**src/rtl/uart_cmd_pkg.sv**
```systemverilog
// Shared definitions for the UART command receiver.
//   CMD_SYNC    : required value of header byte bits [7:3]
//   OPC_W       : ALU opcode width
//   rx_state_e  : byte receiver states
//   asm_state_e : frame assembler states
//   hdr_ok()    : header byte acceptance test
package uart_cmd_pkg;

    localparam logic [4:0] CMD_SYNC = 5'b10100;
    localparam int         OPC_W    = 3;

    typedef enum logic [2:0] {
        RX_IDLE,
        RX_START,
        RX_DATA,
        RX_STOP,
        RX_BREAK
    } rx_state_e;

    typedef enum logic [1:0] {
        ASM_HDR,
        ASM_GET_A,
        ASM_GET_B
    } asm_state_e;

    function automatic logic hdr_ok(input logic [7:0] b);
        return b[7:3] == CMD_SYNC;
    endfunction

endpackage

```
**src/rtl/uart_rx.sv**
```systemverilog
// 8N1 UART byte receiver with a 2-FF input synchroniser.
//   clock       : sole clock, rising edge
//   reset       : synchronous, active high
//   rx          : asynchronous serial line, idle high
//   byte_strobe : one-cycle pulse, byte_data valid
//   byte_data   : last received byte
//   frame_err   : one-cycle pulse, stop bit sampled low
//   rx_idle     : receiver waiting for a start edge
//
// state    | meaning
// ---------+-------------------------------------------------------
// RX_IDLE  | line idle, waiting for synchronised rx to go low
// RX_START | half-bit wait, re-sample to reject glitches
// RX_DATA  | sample 8 data bits, one per bit time, LSB first
// RX_STOP  | sample stop bit; high -> strobe, low -> frame_err
// RX_BREAK | stop bit was low; wait for rx high before re-arming
module uart_rx
    import uart_cmd_pkg::*;
#(
    parameter int CLKS_PER_BIT = 434
) (
    input  logic       clock,
    input  logic       reset,
    input  logic       rx,
    output logic       byte_strobe,
    output logic [7:0] byte_data,
    output logic       frame_err,
    output logic       rx_idle
);

    localparam int            CW      = $clog2(CLKS_PER_BIT);
    localparam logic [CW-1:0] FULL_LD = CW'(CLKS_PER_BIT - 1);
    localparam logic [CW-1:0] HALF_LD = CW'(CLKS_PER_BIT / 2 - 1);

    logic          rx_meta_q, rx_sync_q;
    rx_state_e     state_q, state_d;
    logic [CW-1:0] cnt_q, cnt_d;
    logic [2:0]    bit_q, bit_d;
    logic [7:0]    sh_q, sh_d;
    logic          strobe_q, strobe_d;
    logic [7:0]    data_q, data_d;
    logic          ferr_q, ferr_d;

    // Sampling points are reached when the bit-time down-counter hits zero.
    always_comb begin
        state_d  = state_q;
        cnt_d    = cnt_q;
        bit_d    = bit_q;
        sh_d     = sh_q;
        strobe_d = 1'b0;
        data_d   = data_q;
        ferr_d   = 1'b0;
        case (state_q)
            RX_IDLE: begin
                // Only reachable with the line high, so a low level here is a falling edge.
                if (!rx_sync_q) begin
                    state_d = RX_START;
                    cnt_d   = HALF_LD;
                    bit_d   = 3'd0;
                end
            end
            RX_START: begin
                if (cnt_q != '0) begin
                    cnt_d = cnt_q - 1'b1;
                end else if (rx_sync_q) begin
                    state_d = RX_IDLE;
                end else begin
                    state_d = RX_DATA;
                    cnt_d   = FULL_LD;
                end
            end
            RX_DATA: begin
                if (cnt_q != '0) begin
                    cnt_d = cnt_q - 1'b1;
                end else begin
                    sh_d  = {rx_sync_q, sh_q[7:1]};
                    cnt_d = FULL_LD;
                    if (bit_q == 3'd7) begin
                        state_d = RX_STOP;
                    end else begin
                        bit_d = bit_q + 1'b1;
                    end
                end
            end
            RX_STOP: begin
                if (cnt_q != '0) begin
                    cnt_d = cnt_q - 1'b1;
                end else if (rx_sync_q) begin
                    strobe_d = 1'b1;
                    data_d   = sh_q;
                    state_d  = RX_IDLE;
                end else begin
                    ferr_d  = 1'b1;
                    state_d = RX_BREAK;
                end
            end
            RX_BREAK: begin
                if (rx_sync_q) begin
                    state_d = RX_IDLE;
                end
            end
            default: state_d = RX_IDLE;
        endcase
    end

    always_ff @(posedge clock) begin
        if (reset) begin
            rx_meta_q <= 1'b1;
            rx_sync_q <= 1'b1;
            state_q   <= RX_IDLE;
            cnt_q     <= '0;
            bit_q     <= '0;
            sh_q      <= '0;
            strobe_q  <= 1'b0;
            data_q    <= '0;
            ferr_q    <= 1'b0;
        end else begin
            rx_meta_q <= rx;
            rx_sync_q <= rx_meta_q;
            state_q   <= state_d;
            cnt_q     <= cnt_d;
            bit_q     <= bit_d;
            sh_q      <= sh_d;
            strobe_q  <= strobe_d;
            data_q    <= data_d;
            ferr_q    <= ferr_d;
        end
    end

    assign byte_strobe = strobe_q;
    assign byte_data   = data_q;
    assign frame_err   = ferr_q;
    assign rx_idle     = (state_q == RX_IDLE);

endmodule

```
**src/rtl/uart_cmd_rx.sv**
```systemverilog
// Serial command receiver: assembles 3-byte frames (header/opcode, A, B)
// from the UART byte stream and presents them on a valid/ready port.
//   clock, reset     : sole clock (rising edge), synchronous active-high reset
//   rx               : asynchronous serial line, idle high
//   cmd_valid/ready  : command handshake
//   cmd_opcode/a/b   : held command fields
//   frame_err        : one-cycle pulse, stop bit low
//   hdr_err          : one-cycle pulse, header byte rejected
//   overrun          : one-cycle pulse, completed frame dropped
//
// state     | meaning
// ----------+------------------------------------------------
// ASM_HDR   | waiting for a header byte matching CMD_SYNC
// ASM_GET_A | header accepted, waiting for operand A
// ASM_GET_B | operand A held, waiting for operand B
module uart_cmd_rx
    import uart_cmd_pkg::*;
#(
    parameter int CLKS_PER_BIT = 434,
    parameter int TIMEOUT_BITS = 20
) (
    input  logic             clock,
    input  logic             reset,
    input  logic             rx,
    output logic             cmd_valid,
    input  logic             cmd_ready,
    output logic [OPC_W-1:0] cmd_opcode,
    output logic [7:0]       cmd_a,
    output logic [7:0]       cmd_b,
    output logic             frame_err,
    output logic             hdr_err,
    output logic             overrun
);

    localparam int            TOUT_CYC = TIMEOUT_BITS * CLKS_PER_BIT;
    localparam int            TW       = $clog2(TOUT_CYC);
    localparam logic [TW-1:0] TOUT_LD  = TW'(TOUT_CYC - 1);

    logic       rx_strobe, rx_ferr, rx_idle;
    logic [7:0] rx_byte;

    uart_rx #(
        .CLKS_PER_BIT(CLKS_PER_BIT)
    ) u_rx (
        .clock      (clock),
        .reset      (reset),
        .rx         (rx),
        .byte_strobe(rx_strobe),
        .byte_data  (rx_byte),
        .frame_err  (rx_ferr),
        .rx_idle    (rx_idle)
    );

    asm_state_e       asm_q, asm_d;
    logic [OPC_W-1:0] opc_q, opc_d;
    logic [7:0]       a_q, a_d;
    logic [TW-1:0]    to_cnt_q, to_cnt_d;
    logic             hdr_err_q, hdr_err_d;
    logic             overrun_q, overrun_d;
    logic             cmd_valid_q, cmd_valid_d;
    logic [OPC_W-1:0] cmd_opc_q, cmd_opc_d;
    logic [7:0]       cmd_a_q, cmd_a_d;
    logic [7:0]       cmd_b_q, cmd_b_d;
    logic             frame_done;
    logic             accept;

    always_comb begin
        asm_d       = asm_q;
        opc_d       = opc_q;
        a_d         = a_q;
        to_cnt_d    = TOUT_LD;
        hdr_err_d   = 1'b0;
        frame_done  = 1'b0;
        overrun_d   = 1'b0;
        cmd_opc_d   = cmd_opc_q;
        cmd_a_d     = cmd_a_q;
        cmd_b_d     = cmd_b_q;
        accept      = cmd_valid_q && cmd_ready;
        cmd_valid_d = cmd_valid_q && !accept;

        if (rx_ferr) begin
            asm_d = ASM_HDR;
        end else if (rx_strobe) begin
            case (asm_q)
                ASM_HDR: begin
                    if (hdr_ok(rx_byte)) begin
                        opc_d = rx_byte[OPC_W-1:0];
                        asm_d = ASM_GET_A;
                    end else begin
                        hdr_err_d = 1'b1;
                    end
                end
                ASM_GET_A: begin
                    a_d   = rx_byte;
                    asm_d = ASM_GET_B;
                end
                ASM_GET_B: begin
                    frame_done = 1'b1;
                    asm_d      = ASM_HDR;
                end
                default: asm_d = ASM_HDR;
            endcase
        end else if (asm_q != ASM_HDR && rx_idle) begin
            // Inter-byte gap timer; reloads whenever a byte is in flight.
            if (to_cnt_q == '0) begin
                asm_d = ASM_HDR;
            end else begin
                to_cnt_d = to_cnt_q - 1'b1;
            end
        end

        // A slot freed by acceptance this cycle can take the new frame.
        if (frame_done) begin
            if (!cmd_valid_q || accept) begin
                cmd_valid_d = 1'b1;
                cmd_opc_d   = opc_q;
                cmd_a_d     = a_q;
                cmd_b_d     = rx_byte;
            end else begin
                overrun_d = 1'b1;
            end
        end
    end

    always_ff @(posedge clock) begin
        if (reset) begin
            asm_q       <= ASM_HDR;
            opc_q       <= '0;
            a_q         <= '0;
            to_cnt_q    <= TOUT_LD;
            hdr_err_q   <= 1'b0;
            overrun_q   <= 1'b0;
            cmd_valid_q <= 1'b0;
            cmd_opc_q   <= '0;
            cmd_a_q     <= '0;
            cmd_b_q     <= '0;
        end else begin
            asm_q       <= asm_d;
            opc_q       <= opc_d;
            a_q         <= a_d;
            to_cnt_q    <= to_cnt_d;
            hdr_err_q   <= hdr_err_d;
            overrun_q   <= overrun_d;
            cmd_valid_q <= cmd_valid_d;
            cmd_opc_q   <= cmd_opc_d;
            cmd_a_q     <= cmd_a_d;
            cmd_b_q     <= cmd_b_d;
        end
    end

    assign cmd_valid  = cmd_valid_q;
    assign cmd_opcode = cmd_opc_q;
    assign cmd_a      = cmd_a_q;
    assign cmd_b      = cmd_b_q;
    assign frame_err  = rx_ferr;
    assign hdr_err    = hdr_err_q;
    assign overrun    = overrun_q;

endmodule

```
**config.mk**
```make
export PLATFORM = asap7
export DESIGN_NAME = uart_cmd_rx
export DESIGN_NICKNAME = d
export VERILOG_FILES = /design/src/rtl/uart_cmd_pkg.sv /design/src/rtl/uart_rx.sv /design/src/rtl/uart_cmd_rx.sv
export SDC_FILE = /design/constraint.sdc
export NUM_CORES = 1
export LEC_CHECK = 0
export BUFFER_PORTS_ARGS = -buffer_cell BUFx2_ASAP7_75t_R
export CAP_MARGIN = 20
export CORE_MARGIN = 1
export CORE_UTILIZATION = 44
export CORNER = TC
export DETAILED_ROUTE_END_ITERATION = 7
export SLEW_MARGIN = 0
export SYNTH_ARGS = -nofsm -noshare
export SYNTH_HDL_FRONTEND = slang
export SYNTH_SLANG_ARGS = --single-unit
```
**constraint.sdc**
```tcl
# times in ps, capacitances in fF
create_clock -name clock -period 590 [get_ports clock]
set_input_delay 59 -clock clock [delete_from_list [all_inputs] [get_ports clock]]
set_output_delay 59 -clock clock [all_outputs]
set_load 2 [all_outputs]
```
### Yosys cells after proc, flatten, opt, wreduce, memory -nomap -nowiden

Cells that the tools add are included.

* $add $sub $neg: 3
* $lt $le $gt $ge: 0
* multiplexer cells: 33
* equality and inequality tests: 18
* reductions and logical operators: 29
* bitwise operators: 7
* multipliers: 0
* shift-type cells: 0
* div/mod/pow operators: 0

Operators with widths (number)
* $mux W9: 5
* $pmux W9 S4: 1
* $mux W3: 10
* $pmux W3 S5: 1
* $logic_not A14 Y1: 1
* $sub A14 B1 Y14 const B: 1
* $reduce_and A4 Y1: 3
* $mux W2: 5
* $ne A2 B2 Y1 const B: 5
* $mux W1: 9
* $reduce_and A3 Y1: 3
* $reduce_bool A9 Y1: 1
* $sub A9 B1 Y9 const B: 1
* $reduce_bool A2 Y1: 4
* $not A1 Y1: 7
* $eq A3 B2 Y1 const B: 2
* $eq A3 B3 Y1 const B: 2
* $ne A2 B1 Y1 const B: 3
* $ne A3 B3 Y1 const B: 2
* $pmux W3 S2: 1
* $reduce_and A6 Y1: 1
* $eq A5 B5 Y1 const B: 1
* $reduce_or A5 Y1: 1
* $pmux W2 S2: 1
* 14 further kinds: 19

* bits in latches: 0
* memories: 0
* output and inout port bits: 23
* bits in read-only memories: 0
* register bits: 84
* memory bits (writable): 0

### Longest topological paths before layout

Gate-level depths: netlist of run 1.

* depth after elaboration: 6
* gate-level depth with buffers: 8
* mapped depth without buffers: 5

### Cells and area by module

A second synthesis of run 1 with hierarchy kept.

* cell total of the unflattened synthesis: 424
* area, all modules: 56.279 sq um

By module, submodules not included
* uart_cmd_rx: instances 1, cells each 220, area an instance 30.458 sq um
* uart_rx: instances 1, cells each 204, area an instance 25.821 sq um

### Worst setup path before layout of run 1

No wires, ideal clock.

* kind: register to register
* start point: register to_cnt_q[3]
* end point: register to_cnt_q[13]
* setup time: 21.4 ps
* buffers on the path: 0
* slack: 321.6 ps
* stages on the path, launching flop included: 6
* arrival: 247.0 ps
* path through: DFFHQNx1 > AND5x2 > AND5x2 > AND5x1 > XOR2x2 > NAND2x1

* longest elaborated chain between the ends: 2
* elaborated cells between the ends (all ways): 3
* classes of those cells: 1 x add/sub; 2 x reduce/logical

Ends and longest elaborated chain
* from (decl): line uart_cmd_rx.sv:57 `logic [TW-1:0] to_cnt_q, to_cnt_d;`
* from (signal assigned): line uart_cmd_rx.sv:141 `to_cnt_q <= to_cnt_d;`
* parallel branches: the longest is 2 deep, another holds $sub A14 B1 Y14

Several ways; the timed one is not identified.
A chain may end at the register's enable or synchronous reset.

### Worst setup path in the final report of run 1

* start point: register u_rx.cnt_q[0]
* end point: register u_rx.cnt_q[7]

* longest elaborated chain between the ends: 3
* elaborated cells between the ends (all ways): 9
* classes of those cells: 1 x add/sub; 2 x eq/ne; 4 x mux; 2 x reduce/logical

Ends and longest elaborated chain
* from (decl): line uart_rx.sv:37 `logic [CW-1:0] cnt_q, cnt_d;`
* from (signal assigned): line uart_rx.sv:121 `cnt_q <= cnt_d;`
* $sub A9 B1 Y9 / $reduce_bool A9 Y1 (equally long branches)
* $mux W9 (tied with other cells): line uart_rx.sv:86 `if (cnt_q != '0) begin`
* $pmux W9 S4 / $reduce_and A4 Y1 (equally long branches)

Several ways; a longest one is shown, not always the timed one. The select of a mux whose other input is x is not followed.

==> summary.md, run 1 <==
| Metric | Value |
|---|---|
| Vias in the first global route | 3053 |
| Global-route wire length before repair | 1.39 mm |
| Mean Syn Cell Area | 0.136 um^2 |
| Die Width | 13.2 um |
| Pwr dens | 5710 nW/um^2 |
| M4 WL | 47 um |
| Final Hold Fails | 0 |
| Most frequent cells in the layout | DFFHQNx1, INVx1, OA211x2 |
| Number of CTS-inserted buffers | 9 |
| Port-buffer cells | 26 |
| CP top delay family | compound AO/OA/AOI/OAI gates |
| LEAKAGE | 56.6 nW |
| Ports | 27 |
| Worst setup margin | 252 ps |
| RSZ-0062 raised after global routing | false |
| Min-Delay Endpoint | u_rx.rx_meta_q |
| Register area share after synthesis | 44.6% |
| Critical Path, Cell by Cell | AND5x2, AND3x1, AOI21x1, OA211x2, OA21x2 |
| Final setup viols | 0 |
| Yosys reg bits | 84 |
| Distinct cells, synth | 32 |
| R2r worst-path depth | 5 |
| Ratio of cells with drive above 1 in the final layout | 34.2% |
| Worst Skew | 4.42 ps |
| Top cells by area, synth | DFFHQNx1, OA211x2, NAND2x1, INVx1, AND3x1 |
| Hold Crit Class | in2reg |
| Starting Density | 44.6% |
| Total Nets Final | 423 |
| Origin of the critical flop-to-flop path | u_rx.cnt_q[0] |
| Placed insts | 490 |
| Clock transition at the registers of the reported paths | 26 ps |
| Final period utilization | 57.3% |
| Final Cell Area | 59.4 um^2 |
| Slowest-stage cell, CP | DFFHQNx1 |
| CTS max path bufs | 2 |
| Status | finished clean |
| Syn nets | 407 |
| Final WL | 833 um |
| Drt initial violations | 88 |
| Leading cell type in the layout, fill and taps excluded | DFFHQNx1 |
| Leading area contributor after synthesis | DFFHQNx1 |
| Worst hold start | rx |
| Setup bufs post-CTS | 0 |
| DRT M2 WL | 375 um |
| Sink Count | 84 |
| DRC | 0 |
| H-tree depth | 3 |
| GRT Util Overall | 6.11% |
| Slew @ Worst Pin | 192 ps |
| Post-DRT Antenna Nets | 0 |
| WP buf/inv | 0 |
| Top-area cell type share of the netlist area | 44.6% |
| Post-DR vias/cell | 6.65 |
| Max VDD drop | 0.00350 V |
| Die area | 173 um^2 |
| Area after DPL | 57.1 um^2 |
| Hold Buf Count CTS | 0 |
| Place WS | 238 ps |
| M3 routed WL | 388 um |
| Worst Path Arrival | 402 ps |
| Syn-to-layout area delta | 8.24% |
| Routed length per instance | 1.65 um |
| Max-cap viol count | 0 |
| PostCTS Resize Cnt | 0 |
| Clock root cell | BUFx4 |
| Top Layer Used | M5 |
| N_diodes | 0 |
| Total number of vias | 3366 |
| Worst Path Max Fanout | 13 |
| Crit end category | register |
| Die Y | 13.2 um |
| Max-slew headroom | 40.1% |
| Clock Latency Late Sink | 65 ps |
| Critical path's largest stage delay | 81 ps |
| CTS tree | built |
| Drt pass-1 iters | 3 |
| Setup TNS | 0 ps |
| Row cnt | 41 |
| Grt ovf | 0 |
| Startpoint types | register |
| CP Class | reg2reg |
| Largest net degree at the start of global routing | 35 |
| Worst r2r dst | u_rx.cnt_q[7] |
| Post-Syn Area | 54.9 um^2 |
| Fin crit period | 338 ps |
| Hold path depth | 2 |
| Final Max Tran Viols | 0 |
| Finished Layout Cells | 506 |
| YS warnings | 1 |
| GPL Wtd Cong | 0.524 |
| Final Power | 0.000339 W |
| DP Wirelength | 585 um |
| Fmax | 2960 MHz |
| CP required | 654 ps |
| Core footprint | 123 um^2 |
| FF-to-FF setup slack | 252 ps |
| Post-Synthesis Cells | 403 |
[cells in the mapped netlist, drive strengths merged]
library cell / n
AO32: 5
DFFHQN: 84
AOI211: 2
BUF: 22
INV: 55
OR2: 9
AOI21: 5
OA31: 1
OR5: 4
OA21: 12
OAI21: 3
AND3: 25
NOR2: 15
OR3: 4
OA211: 52
AND2: 11
XOR2: 3
AND5: 8
AND4: 6
AOI221: 1
AO21: 13
OR4: 2
XNOR2: 8
NAND2: 50
NAND3: 3
[through the flow]
step | utilization, % | hold WS, ps
final | 48.2 | 13.6
after global routing | 48.2 | 8.00
after CTS | 48.2 | 11.7
after detailed placement | 46.4 | 46.5
after global placement | 46.4 | 46.5
after floorplan | - | 45.7
[worst reg2reg max path, stage delays in order, from the launching register on]
cell	delay (ps)
DFFHQNx1	81
AND5x2	53
AND3x1	57
AOI21x1	60
OA211x2	62
OA21x2	24
[state kept, by name, summed over array words and instances, names as in the netlist, 2 cells and up]
signal / count
u_rx.bit_q: 3
cmd_b: 8
u_rx.byte_data: 8
opc_q: 3
a_q: 8
cmd_opcode: 3
u_rx.sh_q: 8
asm_q: 2
u_rx.cnt_q: 9
to_cnt_q: 14
u_rx.state_q: 3
cmd_a: 8
[power by group]
group	switching [W]	internal, W	total (W)
sequential	0.00000320	0.000171	0.000175
clock	0.0000603	0.0000684	0.000129
combinational	0.0000213	0.0000148	0.0000361
total	0.0000848	0.000254	0.000339
[routing by layer]
metal	GRT usage [%]	vias to the layer above
M7	0	-
M6	0	0
M5	2.57	0
M4	1.79	21
M3	11.2	123
M2	14.6	1810
M1	-	1412
[area by class of cell]
| cell class | count | area, um^2 |
|---|---|---|
| Inverter | 55 | 2.41 |
| Multi-Input combinational cell | 242 | 25.9 |
| Clock inverter | 3 | 0.262 |
| Timing Repair Buffer | 27 | 1.98 |
| Sequential cell | 84 | 24.5 |
| Fill cell | 619 | 63.8 |
| Tap cell | 82 | 2.39 |
| Clock buffer | 13 | 1.98 |
[worst max-delay path by stage]
stage | startpoint | endpoint | slack [ps] | cells after the start
6_report | u_rx.cnt_q[0] | u_rx.cnt_q[7] | 252 | 5
5_1_grt | u_rx.cnt_q[0] | u_rx.cnt_q[7] | 239 | 5
4_1_cts | u_rx.cnt_q[0] | u_rx.cnt_q[7] | 254 | 5
3_5_place_dp | reset | to_cnt_q[12] | 238 | 6
3_3_place_gp | reset | to_cnt_q[12] | 237 | 6
2_1_floorplan | to_cnt_q[3] | to_cnt_q[13] | 322 | 5
[logic make-up after synthesis]
| family | Yosys count | synth area share, % |
|---|---|---|
| AO/OA/AOI/OAI | 94 | 19.5 |
| flip-flops | 84 | 44.6 |
| buffers and inverters | 77 | 8.21 |
| AND/OR/NAND/NOR | 137 | 24.4 |
| XOR/XNOR | 11 | 3.22 |
Note: power is estimated with default switching activity, not from simulation.
==> run 2: changes to the inputs <==
- clock period: 590 -> 315 ps (I/O delays scaled with it)
==> run 2 against run 1 <==
Global-route usage hardly changed. Combinational power is 100% higher. Sequential share of layout area is 0.27 points lower. Worst setup slack worse by 230 ps. Hold slack worse by 10 ps. Critical endpoint unchanged.
==> summary.md, run 2 (synthesis results as in run 1) <==
| Metric | Value |
|---|---|
| Status | finished clean |
| Worst Skew | 4.46 ps (+0.0474 ps) |
| Clock Latency Late Sink | 65 ps (about the same) |
| Number of CTS-inserted buffers | 9 (unchanged) |
| GPL Wtd Cong | 0.526 (+0.34%) |
| DP Wirelength | 569 um (-2.8%) |
| Die Width | 13.2 um (unchanged) |
| Die area | 173 um^2 (unchanged) |
| CP Class | reg2reg |
| Final setup viols | 0 (unchanged) |
| Setup TNS | 0 ps (unchanged) |
| Syn-to-layout area delta | 8.95% |
| GRT Util Overall | 6.13% (+0.015 points) |
| Vias in the first global route | 3034 (-0.62%) |
| Row cnt | 41 (unchanged) |
| Most frequent cells in the layout | DFFHQNx1, INVx1, OA211x2 |
| Pwr dens | 10200 nW/um^2 (+79%) |
| Largest reg by FF count | to_cnt_q |
| PostCTS Resize Cnt | 0 (unchanged) |
| H-tree depth | 3 (unchanged) |
| Global-route wire length before repair | 1.38 mm (-0.58%) |
| Min Hold Slack | 3.52 ps (-10.1 ps) |
| CTS tree | built |
| Hold Buf Count CTS | 3 (+3) |
| Sink Count | 84 (unchanged) |
| Origin of the critical flop-to-flop path | u_rx.state_q[0] |
| Setup bufs post-CTS | 0 (unchanged) |
| M4 WL | 58 um (+23%) |
| R2r worst-path depth | 5 (unchanged) |
| Largest register FFs | 14 (unchanged) |
| CTS max path bufs | 2 (unchanged) |
| Area after DPL | 57.6 um^2 (+0.87%) |
| RSZ-0062 raised after global routing | false |
| Grt ovf | 0 (unchanged) |
| Ratio of cells with drive above 1 in the final layout | 35.3% (+1.1 points) |
| Post-DR vias/cell | 6.62 (-0.46%) |
| Leading cell type in the layout, fill and taps excluded | DFFHQNx1 |
| Core footprint | 123 um^2 (unchanged) |
| Routed length per instance | 1.63 um (-0.89%) |
| Drt pass-1 iters | 3 (unchanged) |
| Top Registers | to_cnt_q: 14 flops, u_rx.cnt_q: 9 flops |
| M3 routed WL | 399 um (+2.8%) |
| Die Y | 13.2 um (unchanged) |
| Clock root cell | BUFx4 |
| N_diodes | 0 (unchanged) |
| Finished Layout Cells | 513 (+1.4%) |
| Post-DRT Antenna Nets | 0 (unchanged) |
| Final Max Tran Viols | 0 (unchanged) |
| FF-to-FF setup slack | 25 ps (-227 ps) |
| Slew @ Worst Pin | 128 ps (-64.1 ps) |
| DRT M2 WL | 363 um (-3.2%) |
| Final Hold Fails | 0 (unchanged) |
| Final Cell Area | 59.8 um^2 (+0.66%) |
| Worst Setup EP | u_rx.cnt_q[7] |
| Worst Setup SP | u_rx.state_q[0] |
| Largest net degree at the start of global routing | 64 (+83%) |
| Port-buffer cells | 26 (unchanged) |
| Worst Path Arrival | 353 ps (-50 ps) |
| Final Util | 48.5% (+0.32 points) |
| Startpoint types | register |
| Final period utilization | 91.9% (+35 points) |
| Clock transition at the registers of the reported paths | 25 ps (about the same) |
| Worst Path Max Fanout | 13 (unchanged) |
| Ports | 27 (unchanged) |
| Final WL | 837 um (+0.48%) |
| Max-cap viol count | 0 (unchanged) |
| Placed insts | 495 (+1.0%) |
| Fin crit period | 290 ps (-48.4 ps) |
| CP required | 378 ps (-276 ps) |
| Drt initial violations | 147 (+67%) |
| Worst r2r dst | u_rx.cnt_q[7] |
| Starting Density | 44.6% (unchanged) |
| Crit end category | register |
| DRC | 0 (unchanged) |
| LEAKAGE | 57.4 nW (+1.3%) |
| Hold Crit Class | in2reg |
| Total Nets Final | 432 (+2.1%) |
| Max-slew headroom | 60.2% (+20 points) |
| Max VDD drop | 0.00545 V (+56%) |
| Fmax | 3450 MHz (+17%) |
| Total number of vias | 3397 (+0.92%) |
run 2: cell count changes in the layout (fill, tap and decap cells not counted), sizes merged:
cell / previous run / this run
INV: 58 / 57
BUF: 40 / 48
run 2: layout make-up:
type / instances / area [um^2]
clock inverter: 2 / 0.175
multi-input combinational: 242 / 25.9
tap: 82 / 2.39
inverter: 55 / 2.41
timing repair buffer: 36 / 2.77
fill: 598 / 63.4
clock buffer: 12 / 1.68
sequential: 84 / 24.5
run 2: power breakdown:
group	internal, W	switching (W)	total (W)
registers	0.000321	0.00000506	0.000326
logic	0.0000311	0.0000420	0.0000731
clock network	0.000105	0.000107	0.000212
run 2: critical path: stages, from the launching register on:
cell	delay [ps]
DFFHQNx1	79
INVx1	35
AND5x1	48
AOI21x1	40
OA211x2	59
OA21x2	24
run 2: metal layers:
metal | vias to the layer above | global-route usage [%] | part of all wire, %
M7 | - | 0 | 0
M6 | 0 | 0 | 0
M5 | 0 | 1.55 | 1.7
M4 | 14 | 3.27 | 6.9
M3 | 120 | 11.5 | 48
M2 | 1835 | 13.8 | 43
M1 | 1428 | - | -
run 2: how the worst min path moves through the flow:
stage                         startpoint        endpoint  depth (start not counted)
final                          cmd_ready         overrun                          4
after global routing           cmd_ready         overrun                          4
after global placement    u_rx.rx_meta_q  u_rx.rx_sync_q                          1
after detailed placement  u_rx.rx_meta_q  u_rx.rx_sync_q                          1
after CTS                             rx  u_rx.rx_meta_q                          3
after floorplan                cmd_ready         overrun                          2
run 2: through the flow:
step | worst slack [ps] | total power [W]
2_1_floorplan | 46.6 | 0.000409
3_3_place_gp | 32.4 | 0.000412
3_5_place_dp | 30.1 | 0.000412
4_1_cts | 26.8 | 0.000615
5_1_grt | 18.2 | 0.000629
6_report | 25.4 | 0.000611
==> run 3: changes to the inputs <==
- CORE_MARGIN: 1 -> unset
- CORE_UTILIZATION: 44 -> 60
- PLACE_DENSITY: unset -> 0.81
- SLEW_MARGIN: 0 -> 20
==> run 3 against run 2 <==
Cell area fell by 0.93%. Sequential power barely moved. Critical path depth unchanged. Sequential cell count stayed put. Clock skew is 2.3 ps higher. Register-to-register slack got worse by 18 ps. Worst setup slack worse by 18 ps. Final cell count shrank 2.1%. Critical path type unchanged. Critical endpoint unchanged.
==> summary.md, run 3 (synthesis results as in run 1) <==
| Metric | Value |
|---|---|
| Status | finished clean |
| Largest reg by FF count | to_cnt_q |
| RSZ-0062 raised after global routing | false |
| Final Cell Area | 59.2 um^2 (-0.93%) |
| Row cnt | 35 (-15%) |
| Post-DRT Antenna Nets | 0 (unchanged) |
| Fmax | 3250 MHz (-5.9%) |
| Area after DPL | 57.4 um^2 (-0.46%) |
| Grt ovf | 0 (unchanged) |
| Sink Count | 84 (unchanged) |
| Clock Latency Late Sink | 65 ps (about the same) |
| GRT Util Overall | 7.39% (+1.3 points) |
| CP required | 382 ps (+4 ps) |
| Sw Share | 25.0% (-0.16 points) |
| Final period utilization | 97.7% (+5.8 points) |
| Fillcell total | 442 (-26%) |
| Drt initial violations | 125 (-15%) |
| Final WL | 782 um (-6.6%) |
| Combinational power share | 12.6% (+0.6 points) |
| PostCTS Resize Cnt | 0 (unchanged) |
| Max-cap viol count | 0 (unchanged) |
| H-tree depth | 3 (unchanged) |
| Most frequent cells in the layout | DFFHQNx1, INVx1, OA211x2 |
| Sequential Power Share | 55.8% (+2.5 points) |
| Post-DR vias/cell | 6.69 (+1.1%) |
| Min Hold Slack | 3.53 ps (+0.00390 ps) |
| Top Registers | to_cnt_q: 14 flops, u_rx.cnt_q: 9 flops |
| FF+latch area | 24.5 um^2 (unchanged) |
| Worst Skew | 6.79 ps (+2.33 ps) |
| Syn-to-layout area delta | 7.94% |
| CP Class | reg2reg |
| Startpoint types | register |
| Worst Path Arrival | 375 ps (+22 ps) |
| CTS max path bufs | 2 (unchanged) |
| Pwr dens | 9830 nW/um^2 (-3.8%) |
| Fin crit period | 308 ps (+18.2 ps) |
| Critical path's largest stage delay | 73 ps (-6 ps) |
| Starting Density | 61.1% (+17 points) |
| DP Wirelength | 560 um (-1.5%) |
| Slew @ Worst Pin | 127 ps (-0.0765 ps) |
| Crit end category | register |
| Ratio of cells with drive above 1 in the final layout | 35.4% (+0.15 points) |
| Setup TNS | 0 ps (unchanged) |
| Clock transition at the registers of the reported paths | 37 ps (+12 ps) |
| Global-route wire length before repair | 1.35 mm (-2.6%) |
| DRC | 0 (unchanged) |
| Final Max Tran Viols | 0 (unchanged) |
| P_sw | 0.000146 W (-5.3%) |
| Largest net degree at the start of global routing | 64 (unchanged) |
| Leading cell type in the layout, fill and taps excluded | DFFHQNx1 |
| Number of CTS-inserted buffers | 9 (unchanged) |
| Total Nets Final | 433 (+0.23%) |
| Die area | 134 um^2 (-23%) |
| Port-buffer cells | 26 (unchanged) |
| Total number of vias | 3360 (-1.1%) |
| Critical Path, Cell by Cell | AND5x2, AND3x1, AOI21x1, OA211x2, OA21x2 |
| Area of the multi-input gates | 25.9 um^2 (unchanged) |
| Drt pass-1 iters | 4 (+1) |
| Largest register FFs | 14 (unchanged) |
| GPL Wtd Cong | 0.532 (+1.2%) |
| Routed length per instance | 1.56 um (-4.5%) |
| CTS tree | built |
| Hold Crit Class | in2reg |
| Die Y | 11.6 um (-12%) |
| Clock root cell | BUFx2 |
| Worst Path Max Fanout | 13 (unchanged) |
| Internal power | 0.000437 W (-4.5%) |
| Final Hold Fails | 0 (unchanged) |
| Ports | 27 (unchanged) |
| LEAKAGE | 56.9 nW (-0.74%) |
| Final setup viols | 0 (unchanged) |
| Max VDD drop | 0.00318 V (-42%) |
| Die Width | 11.6 um (-12%) |
| N_diodes | 0 (unchanged) |
| Slowest-stage cell, CP | DFFHQNx1 |
| Max-slew headroom | 60.2% (about the same) |
| Vias in the first global route | 3106 (+2.4%) |
| Core footprint | 89.8 um^2 (-27%) |
| Clock power share | 31.6% (-3.1 points) |
## run 3: changes by cell type in the layout (fill, tap and decap cells not counted), sizes merged
cell and delta:
BUF +3, INV -2
## run 3: path summary, 6_finish.rpt
check / depth (start not counted) / slack [ps] / from / endpoint
setup reg to reg: 5 / 7 / u_rx.cnt_q[1] / u_rx.cnt_q[7]
hold reg to reg: 1 / 47 / u_rx.rx_meta_q / u_rx.rx_sync_q
hold / removal: 3 / 4 / reset / u_rx.bit_q[2]
setup / recovery: 5 / 7 / u_rx.cnt_q[1] / u_rx.cnt_q[7]
## run 3: per-stage QoR
step | cells | setup WS [ps] | utilization [%] | total power, W
floorplan | 403 | 46.6 | - | 0.000409
global placement | 484 | 18.1 | 63.9 | 0.000411
detailed placement | 484 | 11.8 | 63.9 | 0.000412
CTS | 501 | 10.7 | 65.9 | 0.000584
global route | 502 | 0.882 | 65.9 | 0.000597
finish | 502 | 7.23 | 65.9 | 0.000582
## run 3: cell type report
cell class	count	area share [%]
Sequential cell	84	41.4
Inverter	55	4.06
Clock buffer	14	2.63
Multi-Input combinational cell	242	43.7
Timing Repair Buffer	37	4.83
Tap cell	70	3.45
## run 3: critical path, delay by kind of cell (launching register included)
family	cells	cell delay, ps
flops	1	73
simple gates	2	99
compound gates	3	138
## run 3: power groups by stage
stage	Sequential [W]	Clock [W]	Combinational [W]
2_1_floorplan	0.000339	0	0.0000707
3_3_place_gp	0.000340	0	0.0000715
3_5_place_dp	0.000340	0	0.0000721
4_1_cts	0.000325	0.000186	0.0000729
5_1_grt	0.000325	0.000195	0.0000768
6_report	0.000325	0.000184	0.0000735
## run 3: per-layer routing
layer / up-vias / routed length (um) / GRT usage [%]
M7: - / 0 / 0
M6: 0 / 0 / 0
M5: 0 / 16 / 2.16
M4: 17 / 48 / 1.90
M3: 119 / 389 / 14.6
M2: 1794 / 328 / 17.5
M1: 1430 / - / -
## run 3: repair_timing
action,in CTS,in global routing
hold endpoints to repair,3,1
hold buffers,3,1
setup buffers,0,0
